==> src/rtl/joint_step_driver.sv <==
// Step/direction generator for the two SCARA joints: tracks joint positions and steps both
// joints toward each new IK target on a shared timebase. Optional clamping: JOINT_LIMIT_EN.
module joint_step_driver #(
    parameter int STEP_HIGH   = 4,
    parameter int STEP_PERIOD = 16,
    parameter int DIR_SETUP   = 8,
    parameter int TH1_MIN     = -2048,
    parameter int TH1_MAX     = 2047,
    parameter int TH2_MIN     = -2048,
    parameter int TH2_MAX     = 2047
) (
    input  logic               clk,
    input  logic               reset,
    input  logic               enable,
    input  logic signed [12:0] th1,
    input  logic signed [12:0] th2,
    output logic               step1,
    output logic               step2,
    output logic               dir1,
    output logic               dir2,
    output logic               busy,
    output logic               done,
    output logic               limitHit
);

    typedef enum logic [2:0] {IDLE, LATCH, SETUP, STEP_HI, STEP_LO, DONE} state_t;

    generate
        if (STEP_HIGH < 1 || STEP_PERIOD <= STEP_HIGH || DIR_SETUP < 1 ||
            TH1_MIN > TH1_MAX || TH2_MIN > TH2_MAX) begin : g_bad_params
            $error("joint_step_driver: inconsistent timing or limit parameters");
        end
    endgenerate

    state_t             state, state_d;
    logic [15:0]        cnt, cnt_d;
    logic signed [12:0] tgt1, tgt1_d, tgt2, tgt2_d;
    logic signed [12:0] pos1, pos1_d, pos2, pos2_d;
    logic [12:0]        rem1, rem1_d, rem2, rem2_d;
    logic               step1_d, step2_d, dir1_d, dir2_d, busy_d, done_d;
    logic signed [12:0] eff1, eff2;
    logic               clip1, clip2;
    logic signed [13:0] delta1, delta2, mag1, mag2;

`ifdef JOINT_LIMIT_EN
    function automatic logic signed [12:0] clamp13(input logic signed [12:0] v,
                                                   input int lo, input int hi);
        if (v < lo) return 13'(lo);
        if (v > hi) return 13'(hi);
        return v;
    endfunction

    logic limit_q, limit_d;
    assign limitHit = limit_q;
`else
    assign limitHit = 1'b0;
`endif

    // Signed move per joint, widened to 14 bits so the full 13-bit span cannot overflow.
    always_comb begin
        eff1  = tgt1;
        eff2  = tgt2;
        clip1 = 1'b0;
        clip2 = 1'b0;
`ifdef JOINT_LIMIT_EN
        eff1  = clamp13(tgt1, TH1_MIN, TH1_MAX);
        eff2  = clamp13(tgt2, TH2_MIN, TH2_MAX);
        clip1 = (eff1 != tgt1);
        clip2 = (eff2 != tgt2);
`endif
        delta1 = {eff1[12], eff1} - {pos1[12], pos1};
        delta2 = {eff2[12], eff2} - {pos2[12], pos2};
        mag1   = delta1[13] ? -delta1 : delta1;
        mag2   = delta2[13] ? -delta2 : delta2;
    end

    always_comb begin
        state_d = state;
        cnt_d   = cnt;
        tgt1_d  = tgt1;
        tgt2_d  = tgt2;
        pos1_d  = pos1;
        pos2_d  = pos2;
        rem1_d  = rem1;
        rem2_d  = rem2;
        step1_d = step1;
        step2_d = step2;
        dir1_d  = dir1;
        dir2_d  = dir2;
        busy_d  = busy;
        done_d  = 1'b0;
`ifdef JOINT_LIMIT_EN
        limit_d = limit_q;
`endif
        case (state)
            IDLE: begin
                if (enable) begin
                    tgt1_d  = th1;
                    tgt2_d  = th2;
                    busy_d  = 1'b1;
`ifdef JOINT_LIMIT_EN
                    limit_d = 1'b0;
`endif
                    state_d = LATCH;
                end
            end
            LATCH: begin
                tgt1_d = eff1;
                tgt2_d = eff2;
                dir1_d = ~delta1[13];
                dir2_d = ~delta2[13];
                rem1_d = mag1[12:0];
                rem2_d = mag2[12:0];
`ifdef JOINT_LIMIT_EN
                limit_d = clip1 | clip2;
`endif
                if (mag1 == 14'sd0 && mag2 == 14'sd0) begin
                    state_d = DONE;
                end else begin
                    cnt_d   = 16'(DIR_SETUP - 1);
                    state_d = SETUP;
                end
            end
            SETUP: begin
                if (cnt == 16'd0) begin
                    step1_d = (rem1 != 13'd0);
                    step2_d = (rem2 != 13'd0);
                    cnt_d   = 16'(STEP_HIGH - 1);
                    state_d = STEP_HI;
                end else begin
                    cnt_d = cnt - 16'd1;
                end
            end
            // Position and remaining count advance as the pulse ends, only for joints that pulsed.
            STEP_HI: begin
                if (cnt == 16'd0) begin
                    step1_d = 1'b0;
                    step2_d = 1'b0;
                    if (step1) begin
                        rem1_d = rem1 - 13'd1;
                        pos1_d = dir1 ? pos1 + 13'sd1 : pos1 - 13'sd1;
                    end
                    if (step2) begin
                        rem2_d = rem2 - 13'd1;
                        pos2_d = dir2 ? pos2 + 13'sd1 : pos2 - 13'sd1;
                    end
                    cnt_d   = 16'(STEP_PERIOD - STEP_HIGH - 1);
                    state_d = STEP_LO;
                end else begin
                    cnt_d = cnt - 16'd1;
                end
            end
            STEP_LO: begin
                if (cnt == 16'd0) begin
                    if (rem1 == 13'd0 && rem2 == 13'd0) begin
                        state_d = DONE;
                    end else begin
                        step1_d = (rem1 != 13'd0);
                        step2_d = (rem2 != 13'd0);
                        cnt_d   = 16'(STEP_HIGH - 1);
                        state_d = STEP_HI;
                    end
                end else begin
                    cnt_d = cnt - 16'd1;
                end
            end
            DONE: begin
                done_d  = 1'b1;
                busy_d  = 1'b0;
                state_d = IDLE;
            end
            default: state_d = IDLE;
        endcase
    end

    always_ff @(posedge clk or posedge reset) begin
        if (reset) begin
            state <= IDLE;
            cnt   <= '0;
            tgt1  <= '0;
            tgt2  <= '0;
            pos1  <= '0;
            pos2  <= '0;
            rem1  <= '0;
            rem2  <= '0;
            step1 <= 1'b0;
            step2 <= 1'b0;
            dir1  <= 1'b0;
            dir2  <= 1'b0;
            busy  <= 1'b0;
            done  <= 1'b0;
`ifdef JOINT_LIMIT_EN
            limit_q <= 1'b0;
`endif
        end else begin
            state <= state_d;
            cnt   <= cnt_d;
            tgt1  <= tgt1_d;
            tgt2  <= tgt2_d;
            pos1  <= pos1_d;
            pos2  <= pos2_d;
            rem1  <= rem1_d;
            rem2  <= rem2_d;
            step1 <= step1_d;
            step2 <= step2_d;
            dir1  <= dir1_d;
            dir2  <= dir2_d;
            busy  <= busy_d;
            done  <= done_d;
`ifdef JOINT_LIMIT_EN
            limit_q <= limit_d;
`endif
        end
    end

endmodule

==> config.mk <==
export PLATFORM = ihp-sg13g2
export DESIGN_NAME = joint_step_driver
export DESIGN_NICKNAME = d
export VERILOG_FILES = /design/src/rtl/joint_step_driver.sv
export SDC_FILE = /design/constraint.sdc
export NUM_CORES = 1
export LEC_CHECK = 0
export ABC_AREA = 1
export BUFFER_PORTS_ARGS = -buffer_cell sg13g2_buf_2
export CAP_MARGIN = 10
export CORE_ASPECT_RATIO = 1.5
export CORE_UTILIZATION = 42
export CTS_BUF_LIST = sg13g2_buf_2
export CTS_CLUSTER_DIAMETER = 30
export CTS_CLUSTER_SIZE = 7
export DETAILED_ROUTE_END_ITERATION = 6
export SLEW_MARGIN = 15
export SYNTH_ARGS = -nofsm -noshare
export SYNTH_HDL_FRONTEND = slang
export SYNTH_SLANG_ARGS = --single-unit
==> constraint.sdc <==
create_clock -name clk -period 7.7 [get_ports clk]
set_clock_uncertainty 0.1 [all_clocks]
set_input_delay 1.54 -clock clk [delete_from_list [all_inputs] [get_ports clk]]
set_output_delay 1.54 -clock clk [all_outputs]
set_load 0.05 [all_outputs]
### Yosys cells after proc, flatten, opt, wreduce, memory -nomap -nowiden

Index checks and enable logic that the tools add are counted.

| operators by class | value |
|---|---|
| eq/ne operators | 14 |
| bitwise operators | 2 |
| add/sub/neg operators | 11 |
| reductions and logical operators | 23 |
| mux-type cells | 35 |

Operators by type and width:

| operator | number |
|---|---|
| two-way mux 16 bit | 5 |
| two-way mux 13 bit | 6 |
| one-hot mux 16 bit (4 select lines) | 1 |
| one-hot mux 13 bit (2 select lines) | 2 |
| zero test 14 bit | 2 |
| two-way mux 14 bit | 2 |
| negation 14 bit | 2 |
| subtractor 13 x 13 -> 14 bit | 2 |
| adder 13 x 2 -> 13 bit, second input constant | 2 |
| zero test 13 bit | 2 |
| nonzero test 13 bit | 2 |
| subtractor 13 x 1 -> 13 bit, second input constant | 2 |
| subtractor 13 x 2 -> 13 bit, second input constant | 2 |
| two-way mux 3 bit | 6 |
| zero test 16 bit | 1 |
| != test 2 bit, second input constant | 8 |
| subtractor 16 x 1 -> 16 bit, second input constant | 1 |
| one-hot mux 3 bit (5 select lines) | 1 |
| AND reduction 3 bit | 5 |
| two-way mux 1 bit | 9 |
| equality test 3 x 2 -> 1 bit, second input constant | 2 |
| equality test 3 bit, second input constant | 2 |
| one-hot mux 1 bit (3 select lines) | 2 |
| AND reduction 5 bit | 1 |
| other kinds (11) | 15 |

| storage, ports and cells | value |
|---|---|
| bits of input ports | 29 |
| flip-flop bits (word level) | 103 |

### Longest topological paths before layout

Gate-level depths: netlist of the first run.

| logic depth | value |
|---|---|
| depth in word-level cells | 7 |
| gate-level depth with buffers | 30 |
| depth with buffers taken out | 29 |

### Worst setup path before layout of the first run

Ideal clock, no wire load.

| path | value |
|---|---|
| path kind | input to register |
| start | input enable |
| end | register tgt2[6], in the netlist eff2[6] |
| data required time | 7.478 ns |
| cell stages on the path | 4 |
| arrival time | 2.186 ns |
| path slack | 5.292 ns |
| buffers on the path | 2 |
| cell sequence | nand3_1 -> buf_1 -> buf_1 -> mux2_1 |

| on the way | value |
|---|---|
| longest elaborated chain between the ends | 1 |

RTL lines:

| what | line | source |
|---|---|---|
| start, declared | 14 | `input logic enable,` |
| AND reduction 2 bit (no line) | n/a |  |
| end signal, assigned | 199 | `tgt2 <= tgt2_d;` |
| end, declared | 37 | `logic signed [12:0] tgt1, tgt1_d, tgt2, tgt2_d;` |

Every way passes these cells.
A chain may end at the register's enable or synchronous reset.

### Worst setup path in the final report of the first run

| path | value |
|---|---|
| start | register cnt[1] |
| end | register pos1[9] |

| on the way | value |
|---|---|
| longest elaborated chain between the ends | 2 |

RTL lines:

| what | line | source |
|---|---|---|
| start, declared | 36 | `logic [15:0] cnt, cnt_d;` |
| start signal, assigned | 197 | `cnt <= cnt_d;` |
| zero test 16 bit | 136 | `if (cnt == 16'd0) begin` |
| AND reduction 3 bit (no line) | n/a |  |
| end signal, assigned | 200 | `pos1 <= pos1_d;` |
| end, declared | 38 | `logic signed [12:0] pos1, pos1_d, pos2, pos2_d;` |

Every way passes these cells.

==> results.cfg, run 1 <==
[outcome]
outcome = finished with violations
failed_checks = max-fanout violations

[floorplanning]
die_h_um = 250
core_area_um2 = 30300
pin_count = 36
die_area_um2 = 44600
num_rows = 56
start_util_pct = 42.8
die_w_um = 178
taps = 0

[run]
maxCapViolCount = 0

[layout]
final_cell_mix = nand2_1 (225), nor2_1 (140), inv_1 (104)
final_common_cell = nand2_1
diodes = 0
multiInputGateArea_um2 = 6850
syn2layout_area_growth_pct = 3.94
register_area_um2 = 5050
layout-drive-gt1-share_pct = 11.2
utilization_pct = 44.5
fin_nets = 1104
nFillCells = 1955

[sta]
drv_fanout = 1
setup_viol = 0
finalSetupTns_ns = 0
slew_headroom_pct = 71.5
period_minus_slack_ns = 2.86
rsz0062_at_grt = false
finalWorstSetupSlack_ns = 4.84
fmax_ghz = 0.349
period_share_pct = 37.2
maxSlewViolCount = 0
worst_pin_slew_ns = 0.715
finalHoldViolCount = 0

[global_routing]
overflow = 0
grt_max_degree = 17
grt.total_usage_pct = 6.70
antenna_found_initial = 0
grt_pass1_vias = 5846
grt_pass1_wl_um = 34800

[worst_setup_path]
cp_num_buf_inv = 7
cp_slowest_cell = nor3_1
crit_top_cell = nor2_2
crit_path_cell_trace = nor2_2 > inv_2 > nor2_2 > inv_2 > nor2_2 > inv_2 > nor3_2 > nand2_2 > nor2_2 > inv_1 > nor2_2 > inv_2 > nor3_2 > nand2_2 > nor2_2 > nand2b_2 > nor2_2 > nand2b_2 > nor3_1 > buf_1 > buf_1 > o21ai_1 > a21o_1 > o21ai_1
max_stage_delay_ns = 0.46
setup.worst_path.start_class = register
critPathTopFamily = simple AND/OR/NAND/NOR gates
crit_fanout = 8
crit_arrival_ns = 2.99
r2r_start = cnt[1]
critPathKind = reg2reg
cp-end-kind = register
crit_path_start = cnt[1]
worstPathRequired_ns = 7.83

[min_path]
hp-start = cnt[6]
hold_class = reg2reg

[power_and_ir_drop]
p_int_mw = 1.52
power_density_nw_per_um2 = 182
p_clk_share_pct = 6.8
switching_share_pct = 38.1
ir_drop_v = 0.00536
power_leakage_nw = 1090
switchingPower_mw = 0.934
sequentialPowerShare_pct = 45.7
combPwrFrac_pct = 47.5

[clocking]
htree_levels = 4
post-cts-setup-buffers = 0
cts.sinks = 103
cts_tree = built
clk_latency_ns = 0.36
cts_resized = 0
clockRootBuffer = buf_2
clockBufferDepth = 2
cts.clk_slew.worst_paths_ns = 0.08
cts_hold_buf = 0
cts_buffers = 17

[synth]
yosysUniqueCellTypes = 29
yosys.area.top_type_share_pct = 39.0
syn-num-nets = 1036
yosys_most_used_dff = dfrbpq_1
yosys-top-cells-area = dfrbpq_1 (39%), nand2_1 (13%), nor2_1 (7.8%)
synth_cells = 1007
synth-seq-cells = 103
avgSynthCellArea_um2 = 12.9
syn_area_um2 = 13000
yosysSeqAreaShare_pct = 39.0
yosysWarnings = 1
yosysTopAreaCell = dfrbpq_1

[place]
dpl_worst_slack_ns = 4.76
gp_congestion = 0.472
io_buffers = 34
hpwl_um = 17300

[detailed_routing]
vias = 5910
wire_per_inst_um = 19.8
wl_metal2_um = 12900
route.metal4.wl_um = 682
wl_metal3_um = 7770
antenna_left = 0
finalWirelength_um = 21400
first_pass_iters = 5
vias_per_cell = 5.46
drc = 0
drt_iter0_markers = 334
## state kept, by name (all words and copies together), names as in the netlist, 3 cells and up
signal,cells
cnt,16
eff1,13
eff2,13
pos1,13
pos2,13
rem1,13
rem2,13
state,3
## area by class of cell
cell class                 count  area share (%)
clock buffer                  17            1.15
timing repair buffer          84            4.99
sequential                   103            37.5
inverter                     116            5.05
multi-input combinational    752            50.9
clock inverter                 9           0.364
tie                            1          0.0539
## stage by stage
step	hold WS [ns]	instances	instance area, um2	power, mW
after floorplan	0.165	1007	13000	2.07
after global placement	0.177	1056	13300	2.30
after detailed placement	0.184	1056	13300	2.31
after CTS	0.205	1082	13500	2.47
after global routing	0.226	1082	13500	2.65
final	0.202	1082	13500	2.45
## tightest hold or removal path, cell delays in order, from the launching register on
cell      delay (ns)
dfrbpq_1        0.20
nand2_1         0.04
nand2_1         0.04
## synthesized netlist by cell type (all sizes together) (3+ instances only)
library cell  instances
buf                  35
nand3                47
xor2                 19
mux2                 16
inv                 116
and2                  5
nand2               236
dfrbpq              103
nor2                170
nor2b                17
o21ai                46
xnor2                52
a22oi                 5
nor3                 10
a21oi                92
nand2b               27
or2                   3
nand3b                5
## power by group through the flow
stage	Clock, mW	Combinational (mW)	Sequential, mW
3_5_place_dp	0	1.17	1.14
4_1_cts	0.175	1.18	1.12
6_report	0.166	1.17	1.12
3_3_place_gp	0	1.16	1.14
5_1_grt	0.193	1.32	1.14
2_1_floorplan	0	0.952	1.12
## worst paths after layout
path	to	slack [ns]	depth (start not counted)
max	pos1[9]	4.84	24
min	cnt[6]	0.20	2
max reg2reg	pos1[9]	4.84	24
min reg2reg	cnt[6]	0.20	2
max in group asynchronous	cnt[6]	5.13	6
min in group asynchronous	rem1[8]	1.42	2
## routing by layer
layer / part of all wire, % / vias up / global-route usage, %
Metal2: 60 / 2451 / 18.7
Metal4: 3.2 / 4 / 0.169
Metal5: 0.12 / - / 0
Metal1: - / 3360 / -
Metal3: 36 / 95 / 8.94
## cells by family (layout without fill, tap and decap cells)
group                  after synthesis  after routing  synth area share [%]
AO/OA/AOI/OAI                      145            145                  10.3
multiplexers                        16             16                  2.24
XOR/XNOR                            71             71                  7.96
AND/OR/NAND/NOR                    520            520                  32.4
other                                1              1                0.0560
buffers and inverters              151            226                  8.07
flip-flops                         103            103                  39.0
Power figures use the tool's default switching activity.
==> run 2, diff against run 1 <==
Clock period 7.7 ns to 2.76 ns, I/O delays scaled along.
==> results.cfg, run 2 (synthesized netlist as in run 1, its figures left out) <==
[clocking]
cts_hold_buf = 0
cts_tree = built
cts.sinks = 103
clockRootBuffer = buf_2
clockBufferDepth = 2
clk_latency_ns = 0.36
cts.clk_slew.worst_paths_ns = 0.09
post-cts-setup-buffers = 0
cts_buffers = 17
htree_levels = 4

[layout]
final_cell_mix = nand2_1 (225), nor2_1 (140), inv_1 (104)
largest_register_ffs = 16
layout-drive-gt1-share_pct = 11.5
multiInputGateArea_um2 = 6850
syn2layout_area_growth_pct = 4.43
register_area_um2 = 5050
final_common_cell = nand2_1
top_register = cnt
nFillCells = 1930
diodes = 0
fin_nets = 1111

[place]
hpwl_um = 17000
io_buffers = 34
gp_congestion = 0.462

[detailed_routing]
finalWirelength_um = 21100
vias = 5987
route.metal4.wl_um = 748
wl_metal2_um = 12400
wire_per_inst_um = 19.3
antenna_left = 0
drt_iter0_markers = 228
wl_metal3_um = 7860
vias_per_cell = 5.50
first_pass_iters = 4
drc = 0

[global_routing]
grt.total_usage_pct = 6.63
grt_pass1_wl_um = 34700
grt_max_degree = 17
grt_pass1_vias = 5833
overflow = 0
antenna_found_initial = 0

[sta]
period_minus_slack_ns = 2.47
maxSlewViolCount = 0
slew_headroom_pct = 78.7
worst_pin_slew_ns = 0.533
holdWs_ns = 0.198
setup_viol = 0
finalSetupTns_ns = 0
fmax_ghz = 0.404
finalHoldViolCount = 0
period_share_pct = 89.6
drv_fanout = 1
rsz0062_at_grt = false

[worst_setup_path]
crit_path_cell_trace = nor2_2 > inv_2 > nor2_2 > inv_2 > nor2_2 > inv_2 > nor3_2 > nand2_2 > nor2_2 > inv_1 > nor2_2 > inv_2 > nor3_2 > nand2_2 > nor2_2 > nand2b_2 > nor2_2 > nand2b_2 > nor3_2 > buf_1 > buf_1 > nand3_1 > o21ai_1
crit_arrival_ns = 2.61
cp-end-kind = register
max_stage_delay_ns = 0.22
critPathKind = reg2reg
crit_top_cell = nor2_2
setup.worst_path.start_class = register
cp_slowest_cell = dfrbpq_1
worstPathRequired_ns = 2.89
crit_fanout = 8

[run]
maxCapViolCount = 0

[floorplanning]
die_w_um = 178
start_util_pct = 42.8
taps = 0
core_area_um2 = 30300
pin_count = 36
die_area_um2 = 44600
num_rows = 56
die_h_um = 250

[outcome]
outcome = finished with violations
failed_checks = max-fanout violations

[power_and_ir_drop]
power_leakage_nw = 1080
power_mw = 6.80
power_density_nw_per_um2 = 503
ir_drop_v = 0.0229

[min_path]
hold_class = reg2reg
-- run 2: changes by cell type in the layout (fill, tap and decap cells not counted) --
cell	before	now
buf_1	50	53
buf_2	51	54
buf_4	0	1
-- run 2: cell type report --
| cell class | instances | share of cell area, % |
|---|---|---|
| multi-input cells | 752 | 50.7 |
| tie cells | 1 | 0.0537 |
| clock buffers | 17 | 1.14 |
| inverters | 116 | 5.03 |
| clock inverters | 9 | 0.362 |
| repair buffers | 91 | 5.43 |
| flip-flops and latches | 103 | 37.3 |
-- run 2: through the flow --
stage          utilization [%]  worst slack (ns)  cells  area (um2)
4_1_cts                   44.7             0.249   1089       13500
3_5_place_dp              44.0             0.276   1063       13300
3_3_place_gp              44.0             0.353   1063       13300
5_1_grt                   44.7            0.0127   1089       13500
6_report                  44.7             0.287   1089       13500
2_1_floorplan                -             0.128   1007       13000
-- run 2: final timing paths --
path,depth (start not counted),startpoint,slack (ns),endpoint
setup / recovery,23,cnt[0],0.29,pos2[6]
hold / removal,2,cnt[6],0.20,cnt[6]
setup reg to reg,23,cnt[0],0.29,pos2[6]
hold reg to reg,2,cnt[6],0.20,cnt[6]
max in group asynchronous,5,reset,1.43,cnt[7]
min in group asynchronous,2,reset,0.41,rem1[11]
-- run 2: what timing repair did --
| item | CTS | global route |
|---|---|---|
| setup endpoints to repair | 0 | 1 |
| hold endpoints to repair | 0 | 0 |
| resized for setup | 0 | 1 |
-- run 2: report_power, final --
| group | internal [mW] | switching, mW | total, mW |
|---|---|---|---|
| combinational | 1.30 | 1.92 | 3.22 |
| sequential | 2.81 | 0.310 | 3.12 |
| clock | 0.131 | 0.331 | 0.463 |
-- run 2: per-layer routing --
metal | share of wire, % | GRT usage, %
Metal5 | 0.10 | 0
Metal2 | 59 | 18.1
Metal3 | 37 | 9.24
Metal4 | 3.6 | 0
-- run 2: critical path: cells and delay by family, from the launching register on --
kind                   cells  cell delay [ns]
AND/OR/NAND/NOR           15             1.32
flip-flops                 1             0.22
buffers and inverters      7             0.66
AO/OA/AOI/OAI              1             0.06
==> run 3, diff against run 2 <==
Settings changed: RECOVER_POWER set to 25.
==> results.cfg, run 3 (synthesized netlist as in run 1, its figures left out) <==
[layout]
fin_nets = 1111
top_register = cnt
nFillCells = 1931
syn2layout_area_growth_pct = 4.40
layout-drive-gt1-share_pct = 11.3
register_area_um2 = 5050
multiInputGateArea_um2 = 6850
final_cell_mix = nand2_1 (225), nor2_1 (140), inv_1 (104)
diodes = 0
largest_register_ffs = 16
final_common_cell = nand2_1

[outcome]
failed_checks = max-fanout violations
outcome = finished with violations

[clocking]
htree_levels = 4
cts_tree = built
cts.sinks = 103
cts_buffers = 17
clockBufferDepth = 2
clk_latency_ns = 0.36
cts_hold_buf = 0
clockRootBuffer = buf_2
cts.clk_slew.worst_paths_ns = 0.09
post-cts-setup-buffers = 0

[sta]
drv_fanout = 1
finalHoldViolCount = 0
setup_viol = 0
slew_headroom_pct = 78.7
fmax_ghz = 0.406
worst_pin_slew_ns = 0.533
period_share_pct = 89.3
finalSetupTns_ns = 0
finalWorstSetupSlack_ns = 0.294
maxSlewViolCount = 0
rsz0062_at_grt = false
period_minus_slack_ns = 2.47

[floorplanning]
taps = 0
die_area_um2 = 44600
pin_count = 36
num_rows = 56
die_h_um = 250
die_w_um = 178
start_util_pct = 42.8
core_area_um2 = 30300

[detailed_routing]
drc = 0
drt_iter0_markers = 232
first_pass_iters = 4
vias = 5990
finalWirelength_um = 21100
wire_per_inst_um = 19.3
antenna_left = 0
vias_per_cell = 5.50

[worst_setup_path]
cp-end-kind = register
crit_arrival_ns = 2.60
setup.worst_path.start_class = register
worstPathRequired_ns = 2.89
critPathKind = reg2reg
crit_fanout = 8

[global_routing]
overflow = 0
grt.total_usage_pct = 6.63
grt_pass1_vias = 5833
grt_max_degree = 17
antenna_found_initial = 0
grt_pass1_wl_um = 34700

[power_and_ir_drop]
power_density_nw_per_um2 = 503
ir_drop_v = 0.0228
power_leakage_nw = 1080

[place]
hpwl_um = 17000
gp_congestion = 0.462
io_buffers = 34
dpl_worst_slack_ns = 0.276

[min_path]
hold_class = reg2reg

[run]
maxCapViolCount = 0
run 3: changes by cell type in the layout (fill, tap and decap cells not counted):
cell / change
buf_1: +2
buf_2: -2
run 3: path summary, 6_finish.rpt:
| kind | start | endpoint | slack, ns | depth (start not counted) |
|---|---|---|---|---|
| setup / recovery | cnt[0] | pos2[6] | 0.29 | 23 |
| hold reg to reg | cnt[6] | cnt[6] | 0.20 | 2 |
| min in group asynchronous | reset | rem1[11] | 0.41 | 2 |
| hold / removal | cnt[6] | cnt[6] | 0.20 | 2 |
| max in group asynchronous | reset | cnt[7] | 1.36 | 5 |
| setup reg to reg | cnt[0] | pos2[6] | 0.29 | 23 |
run 3: power by group:
group	internal, mW	total, mW	switching, mW
Clock	0.131	0.462	0.330
Combinational	1.30	3.22	1.92
Sequential	2.81	3.12	0.310
run 3: routing by layer:
layer	vias up	routed length, um	global-route usage [%]
Metal4	3	767	0
Metal2	2484	12400	18.1
Metal1	3382	-	-
Metal3	121	7860	9.24
Metal5	-	36	0
run 3: per-stage QoR:
stage / power [mW] / cell area (um2) / cells / utilization [%] / hold slack (ns)
after floorplan: 5.79 / 13000 / 1007 / - / 0.165
after global placement: 6.37 / 13300 / 1063 / 44.0 / 0.178
after detailed placement: 6.41 / 13300 / 1063 / 44.0 / 0.181
after CTS: 6.87 / 13500 / 1089 / 44.7 / 0.202
after global routing: 7.36 / 13500 / 1089 / 44.7 / 0.170
final: 6.80 / 13500 / 1089 / 44.7 / 0.198
run 3: timing repair:
| action | in CTS | in global routing |
|---|---|---|
| hold endpoints to repair | 0 | 0 |
| setup endpoints to repair | 0 | 1 |
| gates resized for setup | 0 | 1 |
run 3: cell type report:
type	count	share of cell area (%)
clock inverters	9	0.362
flip-flops and latches	103	37.3
clock buffers	17	1.14
multi-input cells	752	50.7
inverters	116	5.03
tie cells	1	0.0537
repair buffers	91	5.41
run 3: worst max-delay path, stage by stage, from the launching register on:
cell	delay, ns
dfrbpq_1	0.22
nor2_2	0.06
inv_2	0.04
nor2_2	0.05
inv_2	0.04
nor2_2	0.06
inv_2	0.05
nor3_2	0.11
nand2_2	0.08
nor2_2	0.07
inv_1	0.05
nor2_2	0.08
inv_2	0.04
nor3_2	0.11
nand2_2	0.08
nor2_2	0.09
nand2b_2	0.07
nor2_2	0.08
nand2b_2	0.15
nor3_2	0.11
buf_1	0.22
buf_1	0.22
nand3_1	0.12
o21ai_1	0.06
